**src/rtl/cpu_pkg.sv**
```systemverilog
// cpu_pkg: encodings shared by the control unit, the ALU and the CPU top.
//   - alu_op_e    : ALU operation codes
//   - OP_* / FN_* : MIPS opcode and funct field values
//   - REGSEL_*    : writeback source select
//   - ALUSRC_*    : ALU B-operand select
//   - ctrl_t      : bundle of decoded execute-stage control signals
package cpu_pkg;

  typedef enum logic [3:0] {
    ALU_AND   = 4'b0000,
    ALU_OR    = 4'b0001,
    ALU_XOR   = 4'b0010,
    ALU_NOR   = 4'b0011,
    ALU_ADD   = 4'b0100,
    ALU_SUB   = 4'b0101,
    ALU_MULT  = 4'b0110,
    ALU_MULTU = 4'b0111,
    ALU_SLL   = 4'b1000,
    ALU_SRL   = 4'b1001,
    ALU_SRA   = 4'b1010,
    ALU_SLT   = 4'b1100,
    ALU_SLTU  = 4'b1101
  } alu_op_e;

  // Opcodes (instr[31:26])
  localparam logic [5:0] OP_RTYPE = 6'h00;
  localparam logic [5:0] OP_ADDI  = 6'h08;
  localparam logic [5:0] OP_ADDIU = 6'h09;
  localparam logic [5:0] OP_SLTI  = 6'h0A;
  localparam logic [5:0] OP_SLTIU = 6'h0B;
  localparam logic [5:0] OP_ANDI  = 6'h0C;
  localparam logic [5:0] OP_ORI   = 6'h0D;
  localparam logic [5:0] OP_XORI  = 6'h0E;
  localparam logic [5:0] OP_LUI   = 6'h0F;
  localparam logic [5:0] OP_LW    = 6'h23;
  localparam logic [5:0] OP_SW    = 6'h2B;

  // Funct codes (instr[5:0])
  localparam logic [5:0] FN_SLL   = 6'h00;
  localparam logic [5:0] FN_SRL   = 6'h02;
  localparam logic [5:0] FN_SRA   = 6'h03;
  localparam logic [5:0] FN_MFHI  = 6'h10;
  localparam logic [5:0] FN_MFLO  = 6'h12;
  localparam logic [5:0] FN_MULT  = 6'h18;
  localparam logic [5:0] FN_MULTU = 6'h19;
  localparam logic [5:0] FN_ADD   = 6'h20;
  localparam logic [5:0] FN_ADDU  = 6'h21;
  localparam logic [5:0] FN_SUB   = 6'h22;
  localparam logic [5:0] FN_SUBU  = 6'h23;
  localparam logic [5:0] FN_AND   = 6'h24;
  localparam logic [5:0] FN_OR    = 6'h25;
  localparam logic [5:0] FN_XOR   = 6'h26;
  localparam logic [5:0] FN_NOR   = 6'h27;
  localparam logic [5:0] FN_SLT   = 6'h2A;
  localparam logic [5:0] FN_SLTU  = 6'h2B;

  // Writeback source select
  localparam logic [1:0] REGSEL_ALU = 2'b00;
  localparam logic [1:0] REGSEL_HI  = 2'b01;
  localparam logic [1:0] REGSEL_LO  = 2'b10;

  // ALU B-operand select
  localparam logic [1:0] ALUSRC_RT   = 2'b00;
  localparam logic [1:0] ALUSRC_SEXT = 2'b01;
  localparam logic [1:0] ALUSRC_ZEXT = 2'b10;

  localparam logic [4:0] LUI_SHAMT = 5'd16;

  typedef struct packed {
    alu_op_e    alu_op;
    logic [4:0] shamt;
    logic       enhilo;
    logic [1:0] regsel;
    logic       regwrite;
    logic       rdrt;
    logic       memwrite;
    logic [1:0] alu_src;
    logic       gpio_out;
    logic       gpio_in;
  } ctrl_t;

endpackage

```
**src/rtl/control_unit.sv**
```systemverilog
// control_unit: combinational MIPS-subset decoder for the execute stage.
//
// Ports:
//   clk, rst          clock and asynchronous active-high reset
//   i_type            opcode instr[31:26]
//   shamt             instr[10:6]
//   function_code     funct instr[5:0]
//   stall_FETCH       execute-stage instruction is a bubble
//   alu_op            ALU operation (cpu_pkg::alu_op_e)
//   shamt_EX          shift amount to ALU
//   enhilo_EX         latch hi/lo
//   regsel_EX         writeback source (ALU / hi / lo)
//   regwrite_EX       register-file write enable
//   rdrt_EX           destination select, 0 = rd, 1 = rt
//   memwrite_EX       store strobe
//   alu_src_EX        ALU B source (rt / sign-ext imm / zero-ext imm)
//   GPIO_OUT          latch rt data to gpio_out
//   GPIO_IN           write gpio_in to the destination register
//   illegal           (only with CONTROL_UNIT_ILLEGAL_FLAG_EN) encoding
//                     decoded to the default NOP outside a bubble
//
// Optional feature macro: CONTROL_UNIT_ILLEGAL_FLAG_EN
module control_unit
  import cpu_pkg::*;
(
  input  logic       clk,
  input  logic       rst,
  input  logic [5:0] i_type,
  input  logic [4:0] shamt,
  input  logic [5:0] function_code,
  input  logic       stall_FETCH,
  output logic [3:0] alu_op,
  output logic [4:0] shamt_EX,
  output logic       enhilo_EX,
  output logic [1:0] regsel_EX,
  output logic       regwrite_EX,
  output logic       rdrt_EX,
  output logic       memwrite_EX,
  output logic [1:0] alu_src_EX,
  output logic       GPIO_OUT,
`ifdef CONTROL_UNIT_ILLEGAL_FLAG_EN
  output logic       GPIO_IN,
  output logic       illegal
`else
  output logic       GPIO_IN
`endif
);

  // Holds off decode for the first cycle after reset so the instruction
  // register has been loaded once before anything is acted upon.
  logic first_q;

  always_ff @(posedge clk or posedge rst) begin
    if (rst) begin
      first_q <= 1'b1;
    end else begin
      first_q <= 1'b0;
    end
  end

  logic  bubble;
  ctrl_t dec_d;
  ctrl_t ctrl;

  assign bubble = rst | first_q | stall_FETCH;

  always_comb begin
    dec_d        = '0;
    dec_d.alu_op = ALU_AND;
    unique case (i_type)
      OP_RTYPE: begin
        case (function_code)
          FN_ADD, FN_ADDU: begin dec_d.alu_op = ALU_ADD; dec_d.regwrite = 1'b1; end
          FN_SUB, FN_SUBU: begin dec_d.alu_op = ALU_SUB; dec_d.regwrite = 1'b1; end
          FN_AND:  begin dec_d.alu_op = ALU_AND;  dec_d.regwrite = 1'b1; end
          FN_OR:   begin dec_d.alu_op = ALU_OR;   dec_d.regwrite = 1'b1; end
          FN_XOR:  begin dec_d.alu_op = ALU_XOR;  dec_d.regwrite = 1'b1; end
          FN_NOR:  begin dec_d.alu_op = ALU_NOR;  dec_d.regwrite = 1'b1; end
          FN_SLT:  begin dec_d.alu_op = ALU_SLT;  dec_d.regwrite = 1'b1; end
          FN_SLTU: begin dec_d.alu_op = ALU_SLTU; dec_d.regwrite = 1'b1; end
          FN_SLL: begin
            dec_d.alu_op   = ALU_SLL;
            dec_d.shamt    = shamt;
            dec_d.regwrite = 1'b1;
          end
          FN_SRL: begin
            dec_d.alu_op   = ALU_SRL;
            dec_d.shamt    = shamt;
            dec_d.regwrite = 1'b1;
          end
          FN_SRA: begin
            dec_d.alu_op   = ALU_SRA;
            dec_d.shamt    = shamt;
            dec_d.regwrite = 1'b1;
          end
          FN_MULT:  begin dec_d.alu_op = ALU_MULT;  dec_d.enhilo = 1'b1; end
          FN_MULTU: begin dec_d.alu_op = ALU_MULTU; dec_d.enhilo = 1'b1; end
          FN_MFHI:  begin dec_d.regsel = REGSEL_HI; dec_d.regwrite = 1'b1; end
          FN_MFLO:  begin dec_d.regsel = REGSEL_LO; dec_d.regwrite = 1'b1; end
          default: ;
        endcase
      end
      OP_ADDI, OP_ADDIU: begin
        dec_d.alu_op   = ALU_ADD;
        dec_d.alu_src  = ALUSRC_SEXT;
        dec_d.rdrt     = 1'b1;
        dec_d.regwrite = 1'b1;
      end
      OP_SLTI: begin
        dec_d.alu_op   = ALU_SLT;
        dec_d.alu_src  = ALUSRC_SEXT;
        dec_d.rdrt     = 1'b1;
        dec_d.regwrite = 1'b1;
      end
      OP_SLTIU: begin
        dec_d.alu_op   = ALU_SLTU;
        dec_d.alu_src  = ALUSRC_SEXT;
        dec_d.rdrt     = 1'b1;
        dec_d.regwrite = 1'b1;
      end
      OP_ANDI: begin
        dec_d.alu_op   = ALU_AND;
        dec_d.alu_src  = ALUSRC_ZEXT;
        dec_d.rdrt     = 1'b1;
        dec_d.regwrite = 1'b1;
      end
      OP_ORI: begin
        dec_d.alu_op   = ALU_OR;
        dec_d.alu_src  = ALUSRC_ZEXT;
        dec_d.rdrt     = 1'b1;
        dec_d.regwrite = 1'b1;
      end
      OP_XORI: begin
        dec_d.alu_op   = ALU_XOR;
        dec_d.alu_src  = ALUSRC_ZEXT;
        dec_d.rdrt     = 1'b1;
        dec_d.regwrite = 1'b1;
      end
      OP_LUI: begin
        // lui is done as zero-extended imm shifted left by 16
        dec_d.alu_op   = ALU_SLL;
        dec_d.shamt    = LUI_SHAMT;
        dec_d.alu_src  = ALUSRC_ZEXT;
        dec_d.rdrt     = 1'b1;
        dec_d.regwrite = 1'b1;
      end
      OP_LW: begin
        dec_d.gpio_in  = 1'b1;
        dec_d.rdrt     = 1'b1;
        dec_d.regwrite = 1'b1;
      end
      OP_SW: begin
        dec_d.gpio_out = 1'b1;
        dec_d.memwrite = 1'b1;
      end
      default: ;
    endcase
  end

  always_comb begin
    ctrl        = dec_d;
    if (bubble) begin
      ctrl        = '0;
      ctrl.alu_op = ALU_AND;
    end
  end

  assign alu_op      = ctrl.alu_op;
  assign shamt_EX    = ctrl.shamt;
  assign enhilo_EX   = ctrl.enhilo;
  assign regsel_EX   = ctrl.regsel;
  assign regwrite_EX = ctrl.regwrite;
  assign rdrt_EX     = ctrl.rdrt;
  assign memwrite_EX = ctrl.memwrite;
  assign alu_src_EX  = ctrl.alu_src;
  assign GPIO_OUT    = ctrl.gpio_out;
  assign GPIO_IN     = ctrl.gpio_in;

`ifdef CONTROL_UNIT_ILLEGAL_FLAG_EN
  // Separate recognition table: an all-zero decode is not proof of an
  // unknown encoding (and/andi legitimately decode to alu_op 0000).
  logic known_d;

  always_comb begin
    known_d = 1'b0;
    case (i_type)
      OP_RTYPE: begin
        case (function_code)
          FN_ADD, FN_ADDU, FN_SUB, FN_SUBU, FN_AND, FN_OR, FN_XOR, FN_NOR,
          FN_SLT, FN_SLTU, FN_SLL, FN_SRL, FN_SRA, FN_MULT, FN_MULTU,
          FN_MFHI, FN_MFLO: known_d = 1'b1;
          default:          known_d = 1'b0;
        endcase
      end
      OP_ADDI, OP_ADDIU, OP_SLTI, OP_SLTIU, OP_ANDI, OP_ORI, OP_XORI,
      OP_LUI, OP_LW, OP_SW: known_d = 1'b1;
      default:              known_d = 1'b0;
    endcase
  end

  assign illegal = ~known_d & ~bubble;
`endif

endmodule

```
**config.mk**
```make
export PLATFORM = ihp-sg13g2
export DESIGN_NAME = control_unit
export DESIGN_NICKNAME = d
export VERILOG_FILES = /design/src/rtl/cpu_pkg.sv /design/src/rtl/control_unit.sv
export SDC_FILE = /design/constraint.sdc
export NUM_CORES = 1
export LEC_CHECK = 0
export ABC_CLOCK_PERIOD_IN_PS = 800
export BUFFER_PORTS_ARGS = -buffer_cell sg13g2_buf_2
export CORE_AREA = 35 35 98 101
export DETAILED_ROUTE_END_ITERATION = 8
export DIE_AREA = 0 0 133 136
export SLEW_MARGIN = 20
export SYNTH_ARGS = -nofsm -noshare
export SYNTH_HDL_FRONTEND = slang
export SYNTH_SLANG_ARGS = --single-unit
```
**constraint.sdc**
```tcl
create_clock -name clk -period 0.8 [get_ports clk]
set_input_delay 0 -clock clk [delete_from_list [all_inputs] [get_ports clk]]
set_output_delay 0 -clock clk [all_outputs]
set_load 0.01 [all_outputs]
```
# Yosys cells after proc, flatten, opt, wreduce, memory -nomap -nowiden
# Cells that the tools add are included.
totals:
  input_bits: 20
  out_inout_bits: 19
  ff_bits: 1
  elab_cells: 54
classes:
  n_reduce_logical: 11
  n_eq_ne: 26
  mux: 14
  bitwise_logic: 2
ops:
  columns: ["op", "n"]
  rows:
  - ["$eq 6x6->1 const B", 12]
  - ["$eq 6x4->1 const B", 8]
  - ["$pmux 4 s12", 1]
  - ["$pmux 4 s7", 1]
  - ["$eq 6x5->1 const B", 4]
  - ["$mux 19", 1]
  - ["$reduce_or 15->1", 1]
  - ["$eq 6x2->1 const B", 2]
  - ["$logic_not 6->1", 2]
  - ["$pmux 5 s2", 1]
  - ["$reduce_or 9->1", 1]
  - ["$pmux 2 s2", 2]
  - ["$reduce_or 2->1", 4]
  - ["$reduce_or 4->1", 2]
  - ["$mux 1", 5]
  - ["$mux 5", 1]
  - ["$mux 3", 1]
  - ["$reduce_or 3->1", 1]
  - ["$or 1x1->1", 2]
  - ["$pmux 1 s2", 1]

# Longest topological paths before layout
# Gate-level depths: netlist of run 1.
depth:
  depth_word: 5
  depth_mapped: 5
  mapped_depth_nobuf: 4

# Least setup slack after synthesis of run 1
# Ideal clock, no wire load.
synth_path:
  path_type: "input port to output port"
  from: "input port i_type[2]"
  to: "output port regsel_EX[0]"
  path_slack_ns: 0.011
  cell_stages: 5
  t_arrival_ns: 0.789
  path_buffers: 1
  path_cell_list: "buf_8 nor4_2 nand4_1 nor3_1 nor2b_1"
synth_via:
  elab_chain_cells: 3
synth_rtl:
  columns: ["element", "line_no", "text"]
  rows:
  - ["start, declared", "control_unit.sv:28", "input logic [5:0] i_type,"]
  - ["$logic_not 6->1", "control_unit.sv:70", "unique case (i_type)"]
  - ["$mux 3", "control_unit.sv:70", null]
  - ["$mux 19", "control_unit.sv:162", "if (bubble) begin"]
  - ["end, declared", "control_unit.sv:35", "output logic [1:0] regsel_EX,"]
# Every way passes these cells.

# Worst setup path after layout of run 1
layout_path:
  from: "input port i_type[3]"
  to: "output port alu_op[1]"
layout_via:
  elab_chain_cells: 4
  word_cells_on_any_way: 11
  cone_classes: "eq/ne: 7; mux: 2; reduce/logical: 2"
layout_rtl:
  columns: ["element", "line_no", "text"]
  rows:
  - ["$eq 6x4->1", "control_unit.sv:70", null]
  - ["$reduce_or 2->1", "control_unit.sv:70", null]
  - ["$pmux 4 s7 *", "control_unit.sv:70", null]
  - ["$mux 19 *", "control_unit.sv:162", null]
  - ["end, declared", "control_unit.sv:32", "output logic [3:0] alu_op,"]
# Every way passes the cells marked *; elsewhere a longest branch is shown, timed or not.

==> out/results.tsv, run 1 <==
metric	value	unit
CP endpoint kind	primary output	
placer congestion estimate	0.5025	
layout cell share with drive strength beyond 1	0.3788	
xor/xnor share of the synthesized area	0.01670	
Metal3 Wirelength	1.488	mm
final routed wire length divided by cell count	27.29	um
WL Metal4	2	um
worst-margin pin slew	0.1742	ns
Primary FF master, synth	dfrbpq_1	
synthesized flop and latch total	1	
vias per cell	5.288	
Final Hold Vio Count	0	
largest registers	first_q (1)	
Synth top area share	0.1044	
run status	completed	
Rows	16	
P_sw	75.63	uW
initial core utilization	0.2285	
Metal2 WL	2.112	mm
complex-gate fraction of the synthesized area	0.1545	
HP Class	primary input to primary output	
# setup viols final	0	
Comb power frac	0.682	
DRC Markers	0	
Final #Nets	154	
Hold WS	0.2050	ns
largest family of logic cells by synthesized area	simple AND/OR/NAND/NOR gates	
Net Count, Synth	107	
die footprint	18090	um^2
Diodes inserted	0	
Max rail drop VDD	0.001396	V
tap cell count	0	
WL final	3.602	mm
Final Core Density	0.3569	
total track usage	0.02496	
antenna violations before repair	0	
vias	698	
Netlist cell types	27	
register area share after synthesis	0.05637	
static leakage	0.1562	uW
seq pwr	70.0	uW
remaining global-route overflow	0	
number of DRC violations after detailed-routing iteration 0	37	
Slew Limit Fails	0	
Max Fclk	1276	MHz
DP HPWL	3.235	mm
Ports	39	
WP data arrival	0.78	ns
Top pwr grp	combinational logic	
RSZ-0062 raised after global routing	true	
Crit path required time	0.80	ns
Die Y	136	um
Cell Area, Synth	869.1	um^2
CP max FO	4	
Antenna Nets Post-Route	0	
number of detailed-route iterations in the first pass	4	
Fill cells	275	
mux contribution to synthesized area	0.02088	
Biggest register	first_q	
Yosys Warn Count	1	
Worst setup SP type	primary input	
Slew HR	0.9305	
simple-gate area share of the yosys netlist	0.6472	
synth top area cells	and2_1, nand2b_1, nor2b_1, nor2_1, dfrbpq_1	
vias in the first global route	749	
sequential cell area	48.99	um^2
core area	3803	um^2
synthesized area per cell	9.990	um^2
sw frac	0.3422	
max cap viols	0	
critical path type	primary input to primary output	
multi-input logic area	769.3	um^2
number of flip-flops in the largest register	1	
synthesized instance count	87	
crit path time final	0.7837	ns
comb pwr	151	uW
Reg power frac	0.317	
max-fanout violation count	0	
chip width	133	um
Port Buffer Count	38	
pin count of the biggest net entering global routing	9	
Synth-to-Final Area Change	56.16	%
crit share post-route	0.9796	
cell taking the most area after synthesis	and2_1	
setup bufs post-CTS	0	
PD cells	162.8	nW/um^2
first-pass GRT wire length	5.068	mm
Cell Int Power	145.2	uW
==> Yosys cell counts (2+ instances only) <==
cell type	count
nor3_1	4
or3_1	2
a21oi_1	4
inv_1	7
nor2_1	7
nor2b_1	7
o21ai_1	5
buf_1	3
nand2b_1	8
nand4_1	4
nand2_1	5
and2_1	10
a221oi_1	2
nand3_1	3
nor4_1	4
==> final timing paths <==
check,from,to,slack [ns],cells past startpoint
worst max-delay path,i_type[3],alu_op[1],0.02,7
worst min-delay path,shamt[2],shamt_EX[2],0.20,3
max in group asynchronous,rst,first_q$_DFF_PP1_,0.56,2
min in group asynchronous,rst,first_q$_DFF_PP1_,0.22,2
==> final cells by class <==
cell class,instances,area share
Timing Repair Buffer,49,0.3636
Sequential cell,1,0.03610
Tie cell,1,0.005348
Inverter,7,0.02807
Multi-Input combinational cell,74,0.5668
==> repair_timing <==
item / in CTS / in global routing
gates resized for setup: 3 / 11
pin swaps: 3 / 10
setup endpoints to repair: 9 / 12
hold buffers: 0 / 0
==> layer usage <==
layer   global-route usage  vias to the layer above  part of all wire
Metal2             0.06466                      304              0.59
Metal4                   0                        0           0.00056
Metal5                   0                        -                 0
Metal3             0.03830                        2              0.41
Metal1                   -                      392                 -
==> worst max-delay path, cell delays in order <==
cell and delay (ns):
buf_16 0.06, nor4_2 0.16, nand4_1 0.13, buf_2 0.13, buf_8 0.09, o21ai_1 0.10, buf_2 0.12
==> cell families after synthesis <==
kind of cell              Yosys count
and+or+nand+nor                    59
AOI/OAI and AO/OA                  13
buffers and inverters              11
xor gates and xnor gates            1
muxes                               1
DFF                                 1
other                               1
==> power groups by stage <==
stage / logic (uW) / registers, uW / clock network (uW)
5_1_grt: 165 / 70.5 / 0
4_1_cts: 136 / 70.1 / 0
3_5_place_dp: 134 / 70.1 / 0
3_3_place_gp: 128 / 70.0 / 0
2_1_floorplan: 66.9 / 69.7 / 0
==> through the flow <==
stage / worst slack [ns] / cell area [um^2] / cells / setup TNS, ns / total power, uW
2_1_floorplan: 0.01145 / 869.1 / 87 / 0 / 136.7
3_3_place_gp: -0.02856 / 1250 / 132 / -0.03546 / 197.7
3_5_place_dp: -0.03363 / 1250 / 132 / -0.1664 / 204.1
4_1_cts: 0.002500 / 1268 / 132 / 0 / 206.3
5_1_grt: -0.05675 / 1357 / 132 / -0.3738 / 235.4
6_report: 0.01632 / 1357 / 132 / 0 / 221.0
==> layout by cell type (no fill, tap or decap), drive strengths merged, types with 3 or more instances in the layout <==
master and instances:
nand2 5, nand3 3, nor4 5, and2 10, nor2 7, o21ai 5
nor2b 7, nand4 4, a21oi 4, nand2b 8, buf 49, nor3 4
inv 7
Power figures use the tool's default switching activity.
==> run 2: changes to the inputs <==
--- a/config.mk
+++ b/config.mk
@@ -10,6 +10,7 @@
 export CORE_AREA = 35 35 98 101
 export DETAILED_ROUTE_END_ITERATION = 8
 export DIE_AREA = 0 0 133 136
+export SETUP_SLACK_MARGIN = 0.02
 export SLEW_MARGIN = 20
 export SYNTH_ARGS = -nofsm -noshare
 export SYNTH_HDL_FRONTEND = slang
==> run 2 against run 1 <==
Against the previous run: first-iteration DRC count down 41%; sequential share of layout area about the same; combinational power about the same; core utilization up 0.19 points; critical endpoint is now regsel_EX[0].
==> out/results.tsv, run 2 (synthesis gave the netlist of run 1 again) <==
metric	value	unit	change
number of DRC violations after detailed-routing iteration 0	22		-41%
Cell Int Power	148.2	uW	+2.1%
die footprint	18090	um^2	unchanged
Comb power frac	0.685		+0.003
sw frac	0.3338		-0.008465
max cap viols	0		unchanged
crit path time final	0.7451	ns	-0.03853 ns
static leakage	0.1553	uW	-0.60%
max-fanout violation count	0		unchanged
vias per cell	5.556		+5.1%
antenna violations before repair	0		unchanged
seq pwr	70.0	uW	about the same
Worst setup SP type	primary input		
Biggest register	first_q		
WL final	3.564	mm	-1.1%
most frequent cells in the layout	buf_2, buf_1, and2_1		
crit share post-route	0.9314		-0.04817
run status	completed		
Reg power frac	0.315		-0.002
critical path type	primary input to primary output		
most common cell after layout, fill and taps aside	buf_2		
WL Metal4	93	um	+4600%
Synth-to-Final Area Change	56.99	%	
largest registers	first_q (1)		
Largest stage delay, worst path	0.15	ns	about the same
Slew Limit Fails	0		unchanged
Crit path required time	0.80	ns	about the same
CP endpoint kind	primary output		
CP max FO	5		+1
Final #Nets	157		+1.9%
Die Y	136	um	unchanged
WP data arrival	0.75	ns	-0.03 ns
Max Fclk	1342	MHz	+5.2%
Max Used Layer	Metal4		
placer congestion estimate	0.5782		+15%
worst-margin pin slew	0.1737	ns	-0.0005143 ns
total track usage	0.02441		-0.0005535
Most common cell on crit path	buf_2		
Metal3 Wirelength	2.015	mm	+35%
number of detailed-route iterations in the first pass	4		unchanged
Port Buffer Count	38		unchanged
initial core utilization	0.2285		unchanged
hold depth	3		unchanged
final std cells w/o fill	135		+2.3%
crit path cell chain	buf_16, nor4_2, nand4_1, buf_2, nor3_2, nor2b_1, buf_2		
Final Hold Vio Count	0		unchanged
core area	3803	um^2	unchanged
HP Class	primary input to primary output		
tap cell count	0		unchanged
slowest CP cell	nor4_2		
Diodes inserted	0		unchanged
Slew HR	0.9307		about the same
pin count of the biggest net entering global routing	9		unchanged
Fill cells	281		+2.2%
vias	750		+7.4%
PD cells	163.2	nW/um^2	+0.22%
DP HPWL	3.194	mm	-1.3%
comb pwr	152	uW	about the same
Metal2 WL	1.455	mm	-31%
# setup viols final	0		unchanged
first-pass GRT wire length	4.982	mm	-1.7%
post-route cell area	1364	um^2	+0.53%
sequential cell area	48.99	um^2	unchanged
remaining global-route overflow	0		unchanged
P_sw	74.31	uW	-1.7%
Antenna Nets Post-Route	0		unchanged
DRC Markers	0		unchanged
Rows	16		unchanged
RSZ-0062 raised after global routing	true		
final routed wire length divided by cell count	26.40	um	-3.3%
number of flip-flops in the largest register	1		unchanged
Top pwr grp	combinational logic		
DP Area	1266	um^2	+1.3%
Max rail drop VDD	0.001780	V	+28%
vias in the first global route	771		+2.9%
Ports	39		unchanged
chip width	133	um	unchanged
multi-input logic area	763.9	um^2	-0.71%
layout cell share with drive strength beyond 1	0.3481		-0.03064
dpl cells	134		+1.5%
## run 2: critical path: cells and delay by family
kind | cells | cell delay (ns)
simple gates | 4 | 0.47
buf+inv | 3 | 0.28
## run 2: repair_timing
item,in CTS,in global routing
setup buffers,0,1
hold endpoints to repair,0,0
endpoints found under the setup margin,8,11
gates resized for setup,3,7
hold buffers,0,0
pin swaps,0,14
## run 2: power by group through the flow
stage / combinational (uW) / sequential [uW] / clock, uW
2_1_floorplan: 66.9 / 69.7 / 0
3_3_place_gp: 132 / 70.0 / 0
3_5_place_dp: 135 / 70.1 / 0
4_1_cts: 137 / 70.1 / 0
5_1_grt: 166 / 70.2 / 0
## run 2: final timing paths
check                      startpoint           endpoint  slack (ns)
max                         i_type[0]       regsel_EX[0]        0.05
min                          shamt[2]        shamt_EX[2]        0.20
max in group asynchronous         rst  first_q$_DFF_PP1_        0.55
min in group asynchronous         rst  first_q$_DFF_PP1_        0.23
## run 2: metrics by stage
stage / util / power, uW / hold slack, ns / setup slack [ns] / setup TNS (ns)
floorplan: - / 136.7 / 0.03526 / 0.03251 / 0
global placement: 0.3330 / 202.0 / 0.1996 / -0.02590 / -0.02926
detailed placement: 0.3330 / 205.0 / 0.2006 / -0.03086 / -0.1102
CTS: 0.3378 / 207.0 / 0.2017 / 0.003012 / 0
global route: 0.3588 / 236.3 / 0.2166 / -0.02110 / -0.03545
finish: 0.3588 / 222.6 / 0.2027 / 0.05486 / 0
## run 2: routing by layer
metal,global-route usage,up-vias
Metal5,0,-
Metal4,0,0
Metal3,0.05101,22
Metal2,0.04564,332
Metal1,-,396
## run 2: final cells by class
| type | count | area share |
|---|---|---|
| Multi-Input combinational cell | 74 | 0.5598 |
| Inverter | 7 | 0.02793 |
| Tie cell | 1 | 0.005319 |
| Timing Repair Buffer | 52 | 0.3710 |
| Sequential cell | 1 | 0.03590 |
